### src/rtl/segnet_pkg.sv
// Shared definitions for the raster scan controller slice.
package segnet_pkg;

    localparam int unsigned AW_DEFAULT = 18;

    typedef enum logic [1:0] {
        IDLE = 2'd0,
        RUN  = 2'd1,
        DONE = 2'd2
    } state_t;

endpackage

### src/rtl/raster_scan_ctrl_if.sv
// Address beat bus between the raster scan controller and a BRAM read port.
interface raster_scan_ctrl_if
    import segnet_pkg::*;
#(
    parameter int unsigned AW = AW_DEFAULT
) ();

    logic          addr_valid;
    logic [AW-1:0] addr;
    logic [AW-1:0] row_out;
    logic [AW-1:0] col_out;
    logic          last;
    logic          rd_ready;

    modport master (
        output addr_valid,
        output addr,
        output row_out,
        output col_out,
        output last,
        input  rd_ready
    );

    modport slave (
        input  addr_valid,
        input  addr,
        input  row_out,
        input  col_out,
        input  last,
        output rd_ready
    );

endinterface

### src/rtl/raster_scan_ctrl_scan_counter_2d.sv
// Row/column walker with incremental (multiplier-free) address generation.
module scan_counter_2d
    import segnet_pkg::*;
#(
    parameter int unsigned AW = AW_DEFAULT
) (
    input  logic          clk,
    input  logic          reset,
    input  logic          load,
    input  logic          step,
    input  logic [AW-1:0] base,
    input  logic [AW-1:0] pitch,
    input  logic [AW-1:0] rows_m1,
    input  logic [AW-1:0] cols_m1,
    output logic [AW-1:0] row,
    output logic [AW-1:0] col,
    output logic [AW-1:0] addr,
    output logic          at_end
);

    localparam logic [AW-1:0] ONE = AW'(1);

    logic [AW-1:0] line_base;
    logic          at_col_end;

    assign at_col_end = (col == cols_m1);
    assign at_end     = at_col_end && (row == rows_m1);

    // Load the tile origin, then advance one element per accepted beat.
    always_ff @(posedge clk) begin
        if (reset) begin
            row       <= '0;
            col       <= '0;
            addr      <= '0;
            line_base <= '0;
        end else if (load) begin
            row       <= '0;
            col       <= '0;
            addr      <= base;
            line_base <= base;
        end else if (step) begin
            if (!at_col_end) begin
                col  <= col + ONE;
                addr <= addr + ONE;
            end else if (!at_end) begin
                col       <= '0;
                row       <= row + ONE;
                line_base <= line_base + pitch;
                addr      <= line_base + pitch;
            end
        end
    end

endmodule

### src/rtl/raster_scan_ctrl.sv
// Raster sweep sequencer: start/abort/done control, config checking and latching.
module raster_scan_ctrl
    import segnet_pkg::*;
#(
    parameter int unsigned AW = AW_DEFAULT
) (
    input  logic                      clk,
    input  logic                      reset,
    input  logic                      start,
    input  logic                      abort,
    input  logic [AW-1:0]             cfg_rows,
    input  logic [AW-1:0]             cfg_cols,
    input  logic [AW-1:0]             cfg_pitch,
    input  logic [AW-1:0]             cfg_base,
    raster_scan_ctrl_if.master        rd_bus,
    output logic                      busy,
    output logic                      done,
    output logic                      err_cfg
);

    localparam logic [AW-1:0] ONE = AW'(1);

    state_t        state;
    logic          valid_q;
    logic [AW-1:0] rows_m1_q;
    logic [AW-1:0] cols_m1_q;
    logic [AW-1:0] pitch_q;
    logic          cfg_ok;
    logic          load;
    logic          step;
    logic          at_end;
    logic [AW-1:0] row;
    logic [AW-1:0] col;
    logic [AW-1:0] addr;

    assign cfg_ok = (cfg_rows != '0) && (cfg_cols != '0) && (cfg_pitch >= cfg_cols);
    assign load   = (state == IDLE) && start && cfg_ok;
    assign step   = (state == RUN) && valid_q && rd_bus.rd_ready;

    scan_counter_2d #(.AW(AW)) u_counter (
        .clk     (clk),
        .reset   (reset),
        .load    (load),
        .step    (step),
        .base    (cfg_base),
        .pitch   (pitch_q),
        .rows_m1 (rows_m1_q),
        .cols_m1 (cols_m1_q),
        .row     (row),
        .col     (col),
        .addr    (addr),
        .at_end  (at_end)
    );

    assign rd_bus.addr_valid = valid_q;
    assign rd_bus.addr       = addr;
    assign rd_bus.row_out    = row;
    assign rd_bus.col_out    = col;
    assign rd_bus.last       = valid_q && at_end;

    // Sweep FSM with registered control outputs; a final accept outranks abort.
    always_ff @(posedge clk) begin
        if (reset) begin
            state     <= IDLE;
            valid_q   <= 1'b0;
            busy      <= 1'b0;
            done      <= 1'b0;
            err_cfg   <= 1'b0;
            rows_m1_q <= '0;
            cols_m1_q <= '0;
            pitch_q   <= '0;
        end else begin
            done    <= 1'b0;
            err_cfg <= 1'b0;
            unique case (state)
                IDLE: begin
                    if (start) begin
                        if (cfg_ok) begin
                            rows_m1_q <= cfg_rows - ONE;
                            cols_m1_q <= cfg_cols - ONE;
                            pitch_q   <= cfg_pitch;
                            valid_q   <= 1'b1;
                            busy      <= 1'b1;
                            state     <= RUN;
                        end else begin
                            err_cfg <= 1'b1;
                        end
                    end
                end
                RUN: begin
                    if (step && at_end) begin
                        valid_q <= 1'b0;
                        done    <= 1'b1;
                        state   <= DONE;
                    end else if (abort && !step) begin
                        valid_q <= 1'b0;
                        busy    <= 1'b0;
                        state   <= IDLE;
                    end
                end
                DONE: begin
                    busy  <= 1'b0;
                    state <= IDLE;
                end
                default: begin
                    valid_q <= 1'b0;
                    busy    <= 1'b0;
                    state   <= IDLE;
                end
            endcase
        end
    end

endmodule
### src/flat_wrapper.sv
// flat-port wrapper written by rule: the top's interface ports become plain ports
module raster_scan_ctrl_flat import segnet_pkg::*;
#(
    parameter int unsigned AW = AW_DEFAULT
)
  (clk, reset, start, abort, cfg_rows, cfg_cols, cfg_pitch, cfg_base, busy, done, err_cfg, rd_bus_addr_valid, rd_bus_addr, rd_bus_row_out, rd_bus_col_out, rd_bus_last, rd_bus_rd_ready);
  raster_scan_ctrl_if #(.AW(AW)) rd_bus_i ();
  input  logic clk;
  input  logic reset;
  input  logic start;
  input  logic abort;
  input  logic [AW-1:0] cfg_rows;
  input  logic [AW-1:0] cfg_cols;
  input  logic [AW-1:0] cfg_pitch;
  input  logic [AW-1:0] cfg_base;
  output logic busy;
  output logic done;
  output logic err_cfg;
  output wire logic [$bits(rd_bus_i.addr_valid)-1:0] rd_bus_addr_valid;
  output wire logic [$bits(rd_bus_i.addr)-1:0] rd_bus_addr;
  output wire logic [$bits(rd_bus_i.row_out)-1:0] rd_bus_row_out;
  output wire logic [$bits(rd_bus_i.col_out)-1:0] rd_bus_col_out;
  output wire logic [$bits(rd_bus_i.last)-1:0] rd_bus_last;
  input wire logic [$bits(rd_bus_i.rd_ready)-1:0] rd_bus_rd_ready;
  assign rd_bus_addr_valid = rd_bus_i.addr_valid;
  assign rd_bus_addr = rd_bus_i.addr;
  assign rd_bus_row_out = rd_bus_i.row_out;
  assign rd_bus_col_out = rd_bus_i.col_out;
  assign rd_bus_last = rd_bus_i.last;
  assign rd_bus_i.rd_ready = rd_bus_rd_ready;
  raster_scan_ctrl #(.AW(AW)) u_core (.clk(clk), .reset(reset), .start(start), .abort(abort), .cfg_rows(cfg_rows), .cfg_cols(cfg_cols), .cfg_pitch(cfg_pitch), .cfg_base(cfg_base), .rd_bus(rd_bus_i), .busy(busy), .done(done), .err_cfg(err_cfg));
endmodule
### config.mk
export PLATFORM = ihp-sg13g2
export DESIGN_NAME = raster_scan_ctrl_flat
export DESIGN_NICKNAME = d
export VERILOG_FILES = /design/src/rtl/segnet_pkg.sv /design/src/rtl/raster_scan_ctrl_if.sv /design/src/rtl/raster_scan_ctrl_scan_counter_2d.sv /design/src/rtl/raster_scan_ctrl.sv /design/src/flat_wrapper.sv
export SDC_FILE = /design/constraint.sdc
export NUM_CORES = 1
export LEC_CHECK = 0
export ABC_AREA = 1
export BUFFER_PORTS_ARGS = -buffer_cell sg13g2_buf_2
export CORE_ASPECT_RATIO = 0.6
export CORE_MARGIN = 20
export CORE_UTILIZATION = 34
export DETAILED_ROUTE_END_ITERATION = 12
export GPL_TIMING_DRIVEN = 0
export PLACE_DENSITY = 0.5
export REMOVE_ABC_BUFFERS = 1
export SETUP_SLACK_MARGIN = 0.5
export SLEW_MARGIN = 15
export SYNTH_ARGS = -nofsm -noshare
export SYNTH_HDL_FRONTEND = slang
export SYNTH_SLANG_ARGS = --single-unit
### constraint.sdc
create_clock -name clk -period 4.9 [get_ports clk]
set_input_delay 1.225 -clock clk [delete_from_list [all_inputs] [get_ports clk]]
set_output_delay 1.225 -clock clk [all_outputs]
set_load 0.02 [all_outputs]
; After elaboration in Yosys (flattened, before gate mapping)
; Index checks and enable logic that the tools add are counted.
[classes]
add_sub_neg = 6
reduce_logical = 27
magnitude_cmp = 1
eq_ne = 12
mux = 23
bitwise = 5
[ops]
columns = operator, count
row1 = 18-bit two-way mux, 9
row2 = 18-bit by 1-bit adder with 18-bit output (second input constant), 3
row3 = 18-bit == test, 2
row4 = 18-bit nonzero test, 2
row5 = 18-bit by 1-bit subtractor with 18-bit output (second input constant), 2
row6 = 18-bit adder, 1
row7 = 18-bit greater-or-equal comparator, 1
row8 = 3-bit AND reduction, 4
row9 = 1-bit logical AND, 10
row10 = 2-bit two-way mux, 4
row11 = 2-bit != test (second input constant), 4
row12 = 4-bit AND reduction, 2
row13 = 1-bit two-way mux, 7
row14 = 1-bit inverter, 5
row15 = 2-bit by 1-bit != test with 1-bit output (second input constant), 2
row16 = 2-bit one-hot mux with 2 select lines, 1
row17 = 2-bit AND reduction, 2
row18 = 2-bit nonzero test, 2
row19 = 2-bit OR reduction, 2
row20 = 3-bit by 2-bit != test with 1-bit output (second input constant), 1
row21 = 3-bit != test (second input constant), 1
row22 = 1-bit one-hot mux with 3 select lines, 1
row23 = 3-bit OR reduction, 1
row24 = 2-bit by 1-bit == test with 1-bit output (second input constant), 1
row25 = 4 further kinds, 4
[word_totals]
regBits = 132
word_cells = 86
out_inout_bits = 59
input_bits = 77

; Longest topological paths before layout
; Gate-level depths: netlist (run 1).
[depth]
word_depth = 8
mapped_depth = 27
mapped_depth_nobuf = 27

; Hierarchy
; Synthesis (run 1) repeated with hierarchy kept, for this count alone.
[hier_totals]
hier_cells = 1104
area_unflattened_um2 = 14975.2
[by_module_without_submodules]
columns = mod, cells_per_inst, area_per_inst_um2, n_inst, seq_area_each_um2
row1 = scan_counter_2d, 678, 8888.2, 1, 3527.2
row2 = raster_scan_ctrl, 426, 6087.0, 1, 2939.3

; Worst setup path before layout (run 1)
; Ideal clock, no wire load.
[synth_timing]
path_kind = in2reg
from = input cfg_rows[1]
to = register u_core.u_counter.addr[10]
setup_ns = 0.120
required_ns = 4.780
path_buffers = 3
t_arrival_ns = 3.117
setup_slack_ns = 1.663
cell_stages = 25
path_cell_list = nor2_2 nand3_1 nor2_2 nand2b_1 nor2_2 nand2b_2 nor2_2 nand2b_1 nor2_2 nand2b_2 nor2_2 nand2_1 nor2_2 nand2_1 nor2_2 a21oi_1 nand3_1 nor2b_1 buf_4 nor2_1 buf_4 inv_2 buf_4 o21ai_1 nor2_1
[synth_via]
elab_chain_cells = 6
elab_cells_between_ends = 8
classes_between = eq/ne (1) / mux (1) / reduce/logical (6)
[synth_lines]
columns = item, line
row1 = start: declaration, flat_wrapper.sv:12  ; input logic [AW-1:0] cfg_rows;
row2 = 18-bit nonzero test *, raster_scan_ctrl.sv:36  ; assign cfg_ok = (cfg_rows != '0) && (cfg_cols != '0) && (cfg_pitch >= cfg_cols);
row3 = 1-bit logical AND * (2 in series), raster_scan_ctrl.sv:36
row4 = 1-bit logical AND *, raster_scan_ctrl.sv:37  ; assign load = (state == IDLE) && start && cfg_ok;
row5 = 3-bit by 2-bit != test with 1-bit output (no source line) / 2-bit nonzero test (equally long branches), --
row6 = 2-bit AND reduction (no source line), --
row7 = end signal: assignment, raster_scan_ctrl_scan_counter_2d.sv:39  ; addr <= base;
row8 = end signal: assignment, raster_scan_ctrl_scan_counter_2d.sv:44  ; addr <= addr + ONE;
row9 = end signal: assignment, raster_scan_ctrl_scan_counter_2d.sv:49  ; addr <= line_base + pitch;
row10 = end: declaration, raster_scan_ctrl_scan_counter_2d.sv:17  ; output logic [AW-1:0] addr,
; Every way passes the cells marked *; elsewhere a longest branch is shown, timed or not.
; A chain may end at the register's enable or synchronous reset.

; Final worst setup path (run 1)
[layout_timing]
from = input cfg_rows[1]
to = register u_core.u_counter.line_base[8]
[layout_via]
elab_chain_cells = 6
elab_cells_between_ends = 9
classes_between = eq/ne (1) / mux (1) / reduce/logical (7)
[layout_lines]
columns = item, line
row1 = 18-bit nonzero test *, raster_scan_ctrl.sv:36
row2 = 1-bit logical AND * (2 in series), raster_scan_ctrl.sv:36
row3 = 1-bit logical AND *, raster_scan_ctrl.sv:37
row4 = 2-bit by 1-bit != test with 1-bit output (no source line) / 2-bit nonzero test (equally long branches), --
row5 = 3-bit AND reduction (no source line), --
row6 = end signal: assignment, raster_scan_ctrl_scan_counter_2d.sv:40  ; line_base <= base;
row7 = end signal: assignment, raster_scan_ctrl_scan_counter_2d.sv:48  ; line_base <= line_base + pitch;
row8 = end: declaration, raster_scan_ctrl_scan_counter_2d.sv:23  ; logic [AW-1:0] line_base;
; Marked as above.

==> results of run 1 <==
## power breakdown
part,switching (mW),internal (mW)
clock,0.412,0.969
combinational,0.220,0.134
sequential,0.0348,1.55
total,0.667,2.65
## stage by stage
stage | area (µm²) | setup TNS (ps) | utilization [%] | hold slack, ps | power (mW)
finish | 18800 | 0 | 43.9 | 305 | 3.32
global route | 18800 | 0 | 43.9 | 332 | 3.45
CTS | 18800 | 0 | 43.8 | 307 | 3.34
detailed placement | 17200 | -3190 | 40.1 | 300 | 1.95
global placement | 16700 | -471920 | 38.9 | 299 | 1.94
floorplan | 15400 | -113670 | - | 281 | 1.81
## state kept, by name, indices dropped and copies added, names as in the netlist
name / cells
u_core.err_cfg: 1
u_core.rows_m1_q: 18
u_core.busy: 1
u_core.cols_m1_q: 18
u_core.u_counter.row: 18
u_core.u_counter.line_base: 18
u_core.u_counter.col: 18
u_core.state: 2
u_core.rd_bus.addr_valid: 1
u_core.pitch_q: 18
u_core.done: 1
u_core.u_counter.addr: 18
## worst register-to-register path, stage by stage, from the launching register on
cell and delay, ps:
dfrbpq_1 210, xor2_1 130, a221oi_1 130, nand4_1 200
nor4_1 170, and2_1 160, buf_1 200, buf_1 180
buf_1 210, inv_1 160, buf_1 230, nor2_1 260
buf_1 250, inv_1 110, nor2_1 130, nand2_1 110
nor4_1 350, nand4_1 250, xnor2_1 150, nor2_1 70
## layout by cell type (no fill, tap or decap), drive strengths merged
cell type	instances
dfrbpq	132
a22oi	18
a21oi	127
and3	3
buf	261
nand4	13
nor3	25
nand3	40
nand2	159
and2	9
tiehi	132
o21ai	105
nor4	8
xnor2	62
a221oi	12
nor2	103
nor2b	22
xor2	28
nand3b	4
a21o	3
nand2b	26
inv	139
## routing by layer
metal	GRT usage [%]	part of all wire (%)	vias to the layer above
Metal1	-	-	4220
Metal2	16.3	46	3408
Metal3	15.9	53	69
Metal4	0	1.2	0
Metal5	0	0	-
## layout make-up
class | instances | share of cell area (%)
multi-input combinational | 767 | 38.7
sequential | 132 | 34.3
timing repair buffer | 212 | 9.83
clock buffer | 49 | 7.98
tie | 132 | 5.08
inverter | 135 | 3.93
clock inverter | 4 | 0.116
## worst max-delay path by stage
| stage | startpoint | endpoint | cells past startpoint |
|---|---|---|---|
| 6_report | cfg_rows[1] | u_core.u_counter.line_base[8] | 30 |
| 4_1_cts | cfg_rows[1] | u_core.u_counter.line_base[14] | 30 |
| 2_1_floorplan | cfg_rows[3] | u_core.u_counter.row[7] | 21 |
| 5_1_grt | cfg_rows[0] | u_core.u_counter.line_base[5] | 28 |
| 3_3_place_gp | cfg_rows[0] | u_core.u_counter.row[12] | 22 |
| 3_5_place_dp | cfg_rows[1] | u_core.u_counter.addr[12] | 28 |
## logic make-up (layout without fill, tap and decap cells)
logic type / count (synthesis) / in the layout / share of synthesized area (%)
compound gates: 265 / 265 / 16.8
xor+xnor: 90 / 90 / 8.75
buf+inv: 184 / 400 / 7.88
flops: 132 / 132 / 43.3
other cells: 1 / 132 / 0.0486
simple gates: 412 / 412 / 23.2
## synthesized netlist by cell type, drive strengths merged
cell	number	area share (%)
o21ai	105	6.4
nor2	103	5.3
a221oi	12	1.2
a21o	3	0.26
nand2b	26	1.7
nand3	40	2.4
nor4	8	0.58
dfrbpq	132	43
and2	9	0.55
xor2	28	2.7
nand4	13	0.95
and3	3	0.26
nand3b	4	0.34
buf	49	2.9
nor2b	22	1.4
nand2	159	7.9
a22oi	18	1.3
nor3	25	1.9
xnor2	62	6.0
inv	135	4.9
tiehi	1	0.049
a21oi	127	7.7
## what timing repair did
item / 4_1_cts / 5_1_grt
cloned: 0 / 0
pin swaps: 2 / 2
hold endpoints to repair: 0 / 0
setup endpoints to repair: 53 / 73
resized for setup: 5 / 18
setup buffers: 3 / 2
==> metrics.yaml, run 1 <==
min_path_type: "reg2reg"
cpMostUsedCell: "nor2_2"
cts_root_buf: "buf_8"
multi_input_area_um2: 7300
pin_count: 136
hold_path.startpoint: "u_core.busy"
netlist_area_um2: 14900
hpwl_um: 31500
crit_fanout: 8
rr_startpoint: "u_core.u_counter.col[17]"
ff2ff_path_depth: 19
r2r_end: "u_core.u_counter.row[12]"
core_um2: 42900
syn_inst: 1084
drt-total-wl_um: 38100
first_iter_violations: 282
wl_metal2_um: 17300
clkTransAtPathRegs_ps: 30
area_growth_pct: 26.1
finalCriticalPeriod_ps: 3940
holdBufCountCts: 0
post-place-ws_ps: -203
grt_pass1_vias: 8253
r2r_slack_ps: 1130
taps: 0
ir_worst_vdd_mv: 3.09
dr.pass1.iters: 4
start_util_pct: 34.8
drv_fanout: 1
clock-sinks: 132
skew_ps: 5.70
critPathBufInv: 9
slew_headroom_pct: 83.4
worstSkewPairLatency_ps: 370
slowest_delay_ps: 150
dieArea_um2: 62900
cpLargestDelayFamily: "simple AND/OR/NAND/NOR gates"
syn_area_per_cell_um2: 13.8
grt_max_degree: 17
fin_ws_ps: 961
startpoint_type: "input port"
cts.path.max_buffers: 3
worst_ep_required_time_ps: 5150
grt_overflow_total: 0
drv_slew: 0
holdPathEnd: "u_core.busy"
rows: 42
numCtsBuffers: 49
wl_metal3_um: 20300
worstPathArrival_ps: 4190
n_fill_cell: 2749
stdcell_count: 1431
p_per_area_nw_per_um2: 176
worstHoldPathCells: 2
yosysSeqAreaShare_pct: 43.3
min_period_over_period_pct: 80.4
h-tree-depth: 5
cp-end-kind: "register"
nets: 1506
die_w_um: 311
fmax_mhz: 254
wl_metal4_um: 467
hold_violations: 0
ant_nets: 0
placed_cells: 1373
status: "finished with violations"
leakage_nw: 1580
wl_per_cell_um: 26.6
drc_errors: 0
synth.distinct_cells: 30
seq_area_um2: 6470
dieHeight_um: 202
vias: 7697
setup_viol: 0
grt_pass1_wl_um: 57400
routabilityCongestion: 0.532
port_buffers: 135
synth_seq_cells: 132
diodes: 0
rsz0062_at_grt: "true"
worstMarginPinSlew_ps: 417
cts_tree: "done"
drive_gt1_share_pct: 16.6
vias_per_cell: 5.38
antenna_found_initial: 0
yosys_warnings: 1
cap_violations: 0
track_usage_pct: 8.05
path_class: "in2reg"
cp_slowest_cell: "nand3_1"
violations: "max-fanout violations"
(Power assumes the default switching activity.)
==> inputs of run 2 (changes only) <==
Settings changed: ABC_AREA 1 to 0.
Clock period 4.9 ns to 3.8 ns, I/O delays scaled along.
==> run 2 against run 1 <==
The run still ends with max-fanout violations unresolved; synthesized area rose by 10%; clock power rose by 83%; cell count rose by 5.3%; hold slack got worse by 5.6 ps; flip-flop and latch count unchanged; combinational power up 32%; clock-buffer cell count stayed put; first-iteration DRC count rose by 17%; non-clock buffer count grew 31; critical path type unchanged.
==> metrics.yaml, run 2 <==
placed_cells: 1439  # +4.8%
worstMarginPinSlew_ps: 585  # +168 ps
crit_fanout: 8  # unchanged
violations: "max-fanout violations"
antenna_found_initial: 0  # unchanged
worstSkewPairLatency_ps: 290  # -80 ps
synth.distinct_cells: 34  # +13%
stdcell_count: 1507  # +5.3%
dr.pass1.iters: 4  # unchanged
synth_most_common_cell: "nor2_1"
cp-end-kind: "register"
vias_per_cell: 5.73  # +6.6%
grt_pass1_vias: 8936  # +8.3%
diodes: 0  # unchanged
fmax_mhz: 320
crit_end: "u_core.u_counter.addr[16]"
status: "finished with violations"
wl_metal4_um: 747  # +60%
wl_per_cell_um: 28.9  # +8.4%
grt_pass1_wl_um: 64100  # +12%
rows: 44  # +4.8%
r2r_slack_ps: 850  # -280 ps
start_util_pct: 34.9  # +0.11 points
synth_seq_cells: 132  # unchanged
worst_ep_required_time_ps: 3960  # -1190 ps
final_common_cell: "buf_2"
startpoint_type: "input port"
numCtsBuffers: 49  # unchanged
port_buffers: 135  # unchanged
clock-sinks: 132  # unchanged
synthTopCellsByArea: "dfrbpq_1 39%, nor2_1 6.2%, nand2_1 5.8%"
synth_commonest_cells: "140 x nor2_1, 132 x dfrbpq_1, 131 x nand2_1, 102 x o21ai_1, 76 x a21oi_1"
p_per_area_nw_per_um2: 240  # +36%
yosysTopAreaCell: "dfrbpq_1"
min_period_over_period_pct: 82.2
pin_count: 136  # unchanged
worstSetupStartpoint: "cfg_rows[1]"
power.total_mw: 5.03  # +51%
synth_comb_area_leader: "simple AND/OR/NAND/NOR gates"
final_cell_mix: "146 x buf_2, 139 x nor2_1, 132 x dfrbpq_1, 132 x tiehi, 130 x nand2_1"
rsz0062_at_grt: "true"
r2r_end: "u_core.u_counter.line_base[4]"
drc_errors: 0  # unchanged
rr_startpoint: "u_core.u_counter.col[0]"
cts_tree: "done"
worstHoldPathCells: 2  # unchanged
cts.path.max_buffers: 3  # unchanged
taps: 0  # unchanged
area_growth_pct: 26.9
finalCriticalPeriod_ps: 3120
grt_max_degree: 17  # unchanged
hold_violations: 0  # unchanged
muxShareOfSynthArea_pct: 0.771  # +0.77 points
worstPathArrival_ps: 3280  # -910 ps
drv_fanout: 1  # unchanged
h-tree-depth: 5  # unchanged
ant_nets: 0  # unchanged
core_um2: 47200  # +10%
path_class: "in2reg"
die_w_um: 324  # +4.4%
wl_metal2_um: 20100  # +16%
fin_tns_setup_ps: 0  # unchanged
grt_overflow_total: 0  # unchanged
drive_gt1_share_pct: 13.9  # -2.6 points
synth_compound_area_share_pct: 13.5  # -3.3 points
drt-total-wl_um: 43500  # +14%
synth-simple-area-share_pct: 30.2  # +7.0 points
yosysSeqAreaShare_pct: 39.2  # -4.1 points
slew_headroom_pct: 76.7  # -6.7 points
hpwl_um: 34900  # +11%
wl_metal3_um: 22600  # +11%
nets: 1582  # +5.0%
routabilityCongestion: 0.519  # -2.4%
netlist.area_leader.share_pct: 39.2  # -4.1 points
dieArea_um2: 68300  # +8.6%
setup_viol: 0  # unchanged
cts_root_buf: "buf_16"
first_iter_violations: 329  # +17%
netlist_area_um2: 16500  # +10%
yosys_most_used_dff: "dfrbpq_1"
track_usage_pct: 8.30  # +0.24 points
ir_worst_vdd_mv: 4.02  # +30%
drv_slew: 0  # unchanged
syn_area_per_cell_um2: 14.0  # +1.7%
dieHeight_um: 211  # +4.0%
ff2ff_path_depth: 17  # -2
vias: 8640  # +12%
leakage_nw: 1740  # +10%
skew_ps: 5.93  # +0.236 ps
min_path_type: "reg2reg"
clkTransAtPathRegs_ps: 20  # about the same
cap_violations: 0  # unchanged
yosys_warnings: 1  # unchanged
syn_inst: 1176  # +8.5%
synth_xor_area_share_pct: 10.0  # +1.3 points
run 2: cell types whose count changed after synthesis, moves of 10 or more:
cell,delta
inv_1,-98
a21oi_1,-51
nor2_1,+51
nor3_1,+50
buf_1,+44
xor2_1,+31
nand2_1,-21
and2_1,+17
nand4_1,+14
nor2_2,-14
and4_1,+13
a21o_1,+12
or2_1,+10
run 2: worst min path at each step:
stage | start | end | slack, ps
3_3_place_gp | u_core.rows_m1_q[10] | u_core.rows_m1_q[10] | 290
4_1_cts | u_core.rows_m1_q[10] | u_core.rows_m1_q[10] | 300
2_1_floorplan | u_core.rows_m1_q[10] | u_core.rows_m1_q[10] | 270
5_1_grt | u_core.rows_m1_q[10] | u_core.rows_m1_q[10] | 330
6_report | u_core.rows_m1_q[10] | u_core.rows_m1_q[10] | 300
3_5_place_dp | u_core.rows_m1_q[10] | u_core.rows_m1_q[10] | 300
run 2: worst max-delay path, stage by stage:
cell	delay, ps
buf_2	80
nor4_2	130
buf_2	120
nand4_1	80
buf_2	100
nor4_2	110
buf_2	120
nand3b_1	90
buf_4	100
or4_1	230
o21ai_1	140
a21oi_1	140
buf_4	150
buf_1	140
buf_2	160
nor2_2	130
a21o_1	110
a221oi_1	70
o21ai_1	110
run 2: power by group:
part / total [mW] / switching [mW] / internal (mW)
combinational: 0.466 / 0.286 / 0.180
sequential: 2.04 / 0.0492 / 1.99
clock: 2.52 / 0.654 / 1.87
total: 5.03 / 0.989 / 4.03
run 2: cell families (layout without fill, tap and decap cells):
family | count (synthesis) | in the layout
AND/OR/NAND/NOR | 566 | 566
AO/OA/AOI/OAI | 225 | 225
flip-flops | 132 | 132
buffers and inverters | 131 | 331
XOR/XNOR | 114 | 114
multiplexers | 7 | 7
other | 1 | 132
run 2: timing repair:
| item | 4_1_cts | 5_1_grt |
|---|---|---|
| endpoints found under the setup margin | 85 | 54 |
| hold buffers | 0 | 0 |
| endpoints found under the hold margin | 0 | 0 |
| resized for setup | 3 | 9 |
| pin swaps | 5 | 2 |
| setup buffers | 9 | 6 |
run 2: metrics by stage:
stage	setup slack, ps	area [µm²]	util, %	hold slack [ps]
6_report	677	20900	44.3	300
4_1_cts	525	20800	44.1	303
2_1_floorplan	-432	16600	-	274
5_1_grt	475	20900	44.3	327
3_5_place_dp	-325	18500	39.2	297
3_3_place_gp	-2920	17800	37.8	293
run 2: area by class of cell:
| type | instances | area [µm²] |
|---|---|---|
| fill | 2968 | 26300 |
| clock buffer | 49 | 2220 |
| sequential | 132 | 6470 |
| multi-input combinational | 912 | 9000 |
| clock inverter | 4 | 21.8 |
| inverter | 35 | 191 |
| timing repair buffer | 243 | 2050 |
| tie | 132 | 958 |
run 2: layer usage:
layer   share of wire, %  global-route usage, %  vias to the layer above
Metal2                46                   17.3                     3876
Metal5             0.025                      0                        -
Metal4               1.7                 0.0314                        3
Metal3                52                   15.9                      127
Metal1                 -                      -                     4634
==> inputs of run 3 (changes only) <==
Clock period 3.8 ns to 3.22 ns, I/O delays scaled along.
==> run 3 against run 2 <==
The run still ends with max-fanout violations unresolved; sequential power increased by 18%; hold slack gained 8.5 ps; core utilization grew 5.8 points; flip-flop and latch count unchanged; critical endpoint is now u_core.rows_m1_q[10]; largest cell class unchanged.
==> metrics.yaml, run 3 (same netlist as run 2, synthesis figures left out) <==
min_path_type: "reg2reg"
hpwl_um: 34900  # unchanged
status: "finished with violations"
grt_pass1_vias: 9116  # +2.0%
vias: 8964  # +3.8%
finalCriticalPeriod_ps: 3000
r2r_slack_ps: 740  # -110 ps
worstHoldPathCells: 2  # unchanged
rr_startpoint: "u_core.u_counter.col[0]"
grt_util_metal4_pct: 0  # -0.031 points
port_buffers: 135  # unchanged
vias_per_cell: 5.70  # -0.60%
worstSkewPairLatency_ps: 290  # about the same
cts_tree: "done"
violations: "max-fanout violations"
routabilityCongestion: 0.519  # unchanged
diodes: 0  # unchanged
ff2ff_path_depth: 13  # -4
min_period_over_period_pct: 93.2
final_common_cell: "buf_2"
skew_ps: 4.62  # -1.31 ps
start_util_pct: 34.9  # unchanged
grt_overflow_total: 0  # unchanged
drv_slew: 0  # unchanged
slew_headroom_pct: 82.5  # +5.8 points
rows: 44  # unchanged
hold_path.startpoint: "u_core.cols_m1_q[3]"
fin_util_pct: 50.1  # +5.8 points
gr-usage-metal2_pct: 18.0  # +0.72 points
core_um2: 47200  # unchanged
worstMarginPinSlew_ps: 439  # -146 ps
path_class: "in2reg"
hold_violations: 0  # unchanged
cts.path.max_buffers: 3  # unchanged
leakage_nw: 1650  # -5.3%
post-place-ws_ps: -760  # -435 ps
placed_cells: 1439  # unchanged
p_per_area_nw_per_um2: 261  # +8.4%
dr.pass1.iters: 4  # unchanged
worst_ep_required_time_ps: 3390  # -570 ps
ant_nets: 0  # unchanged
critPathBufInv: 25  # +17
placed_area_um2: 18500  # unchanged
seq_area_um2: 6470  # about the same
taps: 0  # unchanged
stdcell_count: 1573  # +4.4%
startpoint_type: "input port"
track_usage_pct: 8.51  # +0.21 points
cp-end-kind: "register"
antenna_found_initial: 0  # unchanged
holdPathEnd: "u_core.cols_m1_q[3]"
grt_pass1_wl_um: 65700  # +2.5%
rsz0062_at_grt: "true"
r2r_end: "u_core.u_counter.row[17]"
worstPathArrival_ps: 3170  # -110 ps
nets: 1648  # +4.2%
numCtsBuffers: 49  # unchanged
drive_gt1_share_pct: 24.2  # +10 points
use_metal3_pct: 16.1  # +0.21 points
postLayoutCellArea_um2: 23600  # +13%
multi_input_area_um2: 9370  # +4.1%
busiest_layer: "Metal2"
drc_errors: 0  # unchanged
pin_count: 136  # unchanged
grt_max_degree: 17  # unchanged
clkTransAtPathRegs_ps: 20  # about the same
cap_violations: 0  # unchanged
die_w_um: 324  # unchanged
setup_viol: 0  # unchanged
clock-sinks: 132  # unchanged
h-tree-depth: 5  # unchanged
cts_root_buf: "buf_16"
n_fill_cell: 2786  # -6.1%
dieArea_um2: 68300  # unchanged
final_cell_mix: "163 x buf_2, 132 x tiehi, 131 x dfrbpq_1"
crit_fanout: 2  # -6
fin_ws_ps: 219  # -458 ps
cpLargestDelayFamily: "buffers and inverters"
cp_slowest_cell: "nor4_2"
dieHeight_um: 211  # unchanged
drt-total-wl_um: 46100  # +5.9%
area_growth_pct: 43.4
fmax_mhz: 333
ir_worst_vdd_mv: 6.19  # +54%
drv_fanout: 1  # unchanged
first_iter_violations: 367  # +12%
slowest_delay_ps: 130  # -100 ps
wl_per_cell_um: 29.3  # +1.4%
## run 3: cell count changes in the layout (fill, tap and decap cells not counted), moves of 17 or more
cell     delta
buf_8      +38
buf_16     +32
buf_1      -22
buf_2      +17
nor2_1     -35
nand2_1    -20
nand2_2    +20
nor2_2     +35
## run 3: layer usage
layer   up-vias  wire length [µm]
Metal4        0               717
Metal1     4766                 -
Metal5        -                 0
Metal3      145             23500
Metal2     4053             21800
## run 3: worst reg2reg max path, stage delays in order, from the launching register on
cell and delay, ps:
dfrbpq_1 170, buf_2 130, xnor2_1 140, nand4_1 150, nor3_2 140, nand4_1 140, buf_4 160, nor3_2 100
and4_1 260, and4_1 250, and4_2 270, nand3_1 170, or3_1 190, a21oi_2 60
## run 3: per-stage QoR
stage	total power [mW]	setup TNS [ps]	hold slack (ps)
finish	6.16	0	308
CTS	5.97	0	306
global route	6.34	0	316
global placement	2.96	-338100	293
floorplan	2.74	-61190	274
detailed placement	2.96	-47940	297
## run 3: worst max path at each step
| stage | from | endpoint | slack, ps | depth (start not counted) |
|---|---|---|---|---|
| 3_5_place_dp | cfg_rows[0] | u_core.u_counter.col[1] | -760 | 14 |
| 3_3_place_gp | cfg_pitch[1] | u_core.u_counter.addr[16] | -3350 | 12 |
| 2_1_floorplan | cfg_cols[2] | u_core.u_counter.addr[16] | -870 | 11 |
| 6_report | cfg_rows[2] | u_core.rows_m1_q[10] | 220 | 31 |
| 5_1_grt | cfg_rows[2] | u_core.rows_m1_q[11] | 80 | 31 |
| 4_1_cts | cfg_rows[1] | u_core.rows_m1_q[11] | 430 | 31 |
## run 3: report_power, final
group | total, mW | switching [mW] | internal (mW)
Combinational | 0.774 | 0.385 | 0.389
Sequential | 2.40 | 0.0594 | 2.34
Clock | 2.98 | 0.776 | 2.20
Total | 6.16 | 1.22 | 4.94
## run 3: final cells by class
class / instances / area share, %
timing repair buffer: 309 / 18.6
clock buffer: 49 / 9.40
sequential: 132 / 27.4
tie: 132 / 4.05
multi-input combinational: 912 / 39.6
inverter: 35 / 0.806
clock inverter: 4 / 0.0921
## run 3: repair_timing
item / CTS / global route
setup buffers: 48 / 33
endpoints found under the setup margin: 130 / 118
pin swaps: 17 / 73
resized for setup: 47 / 260
hold buffers: 0 / 0
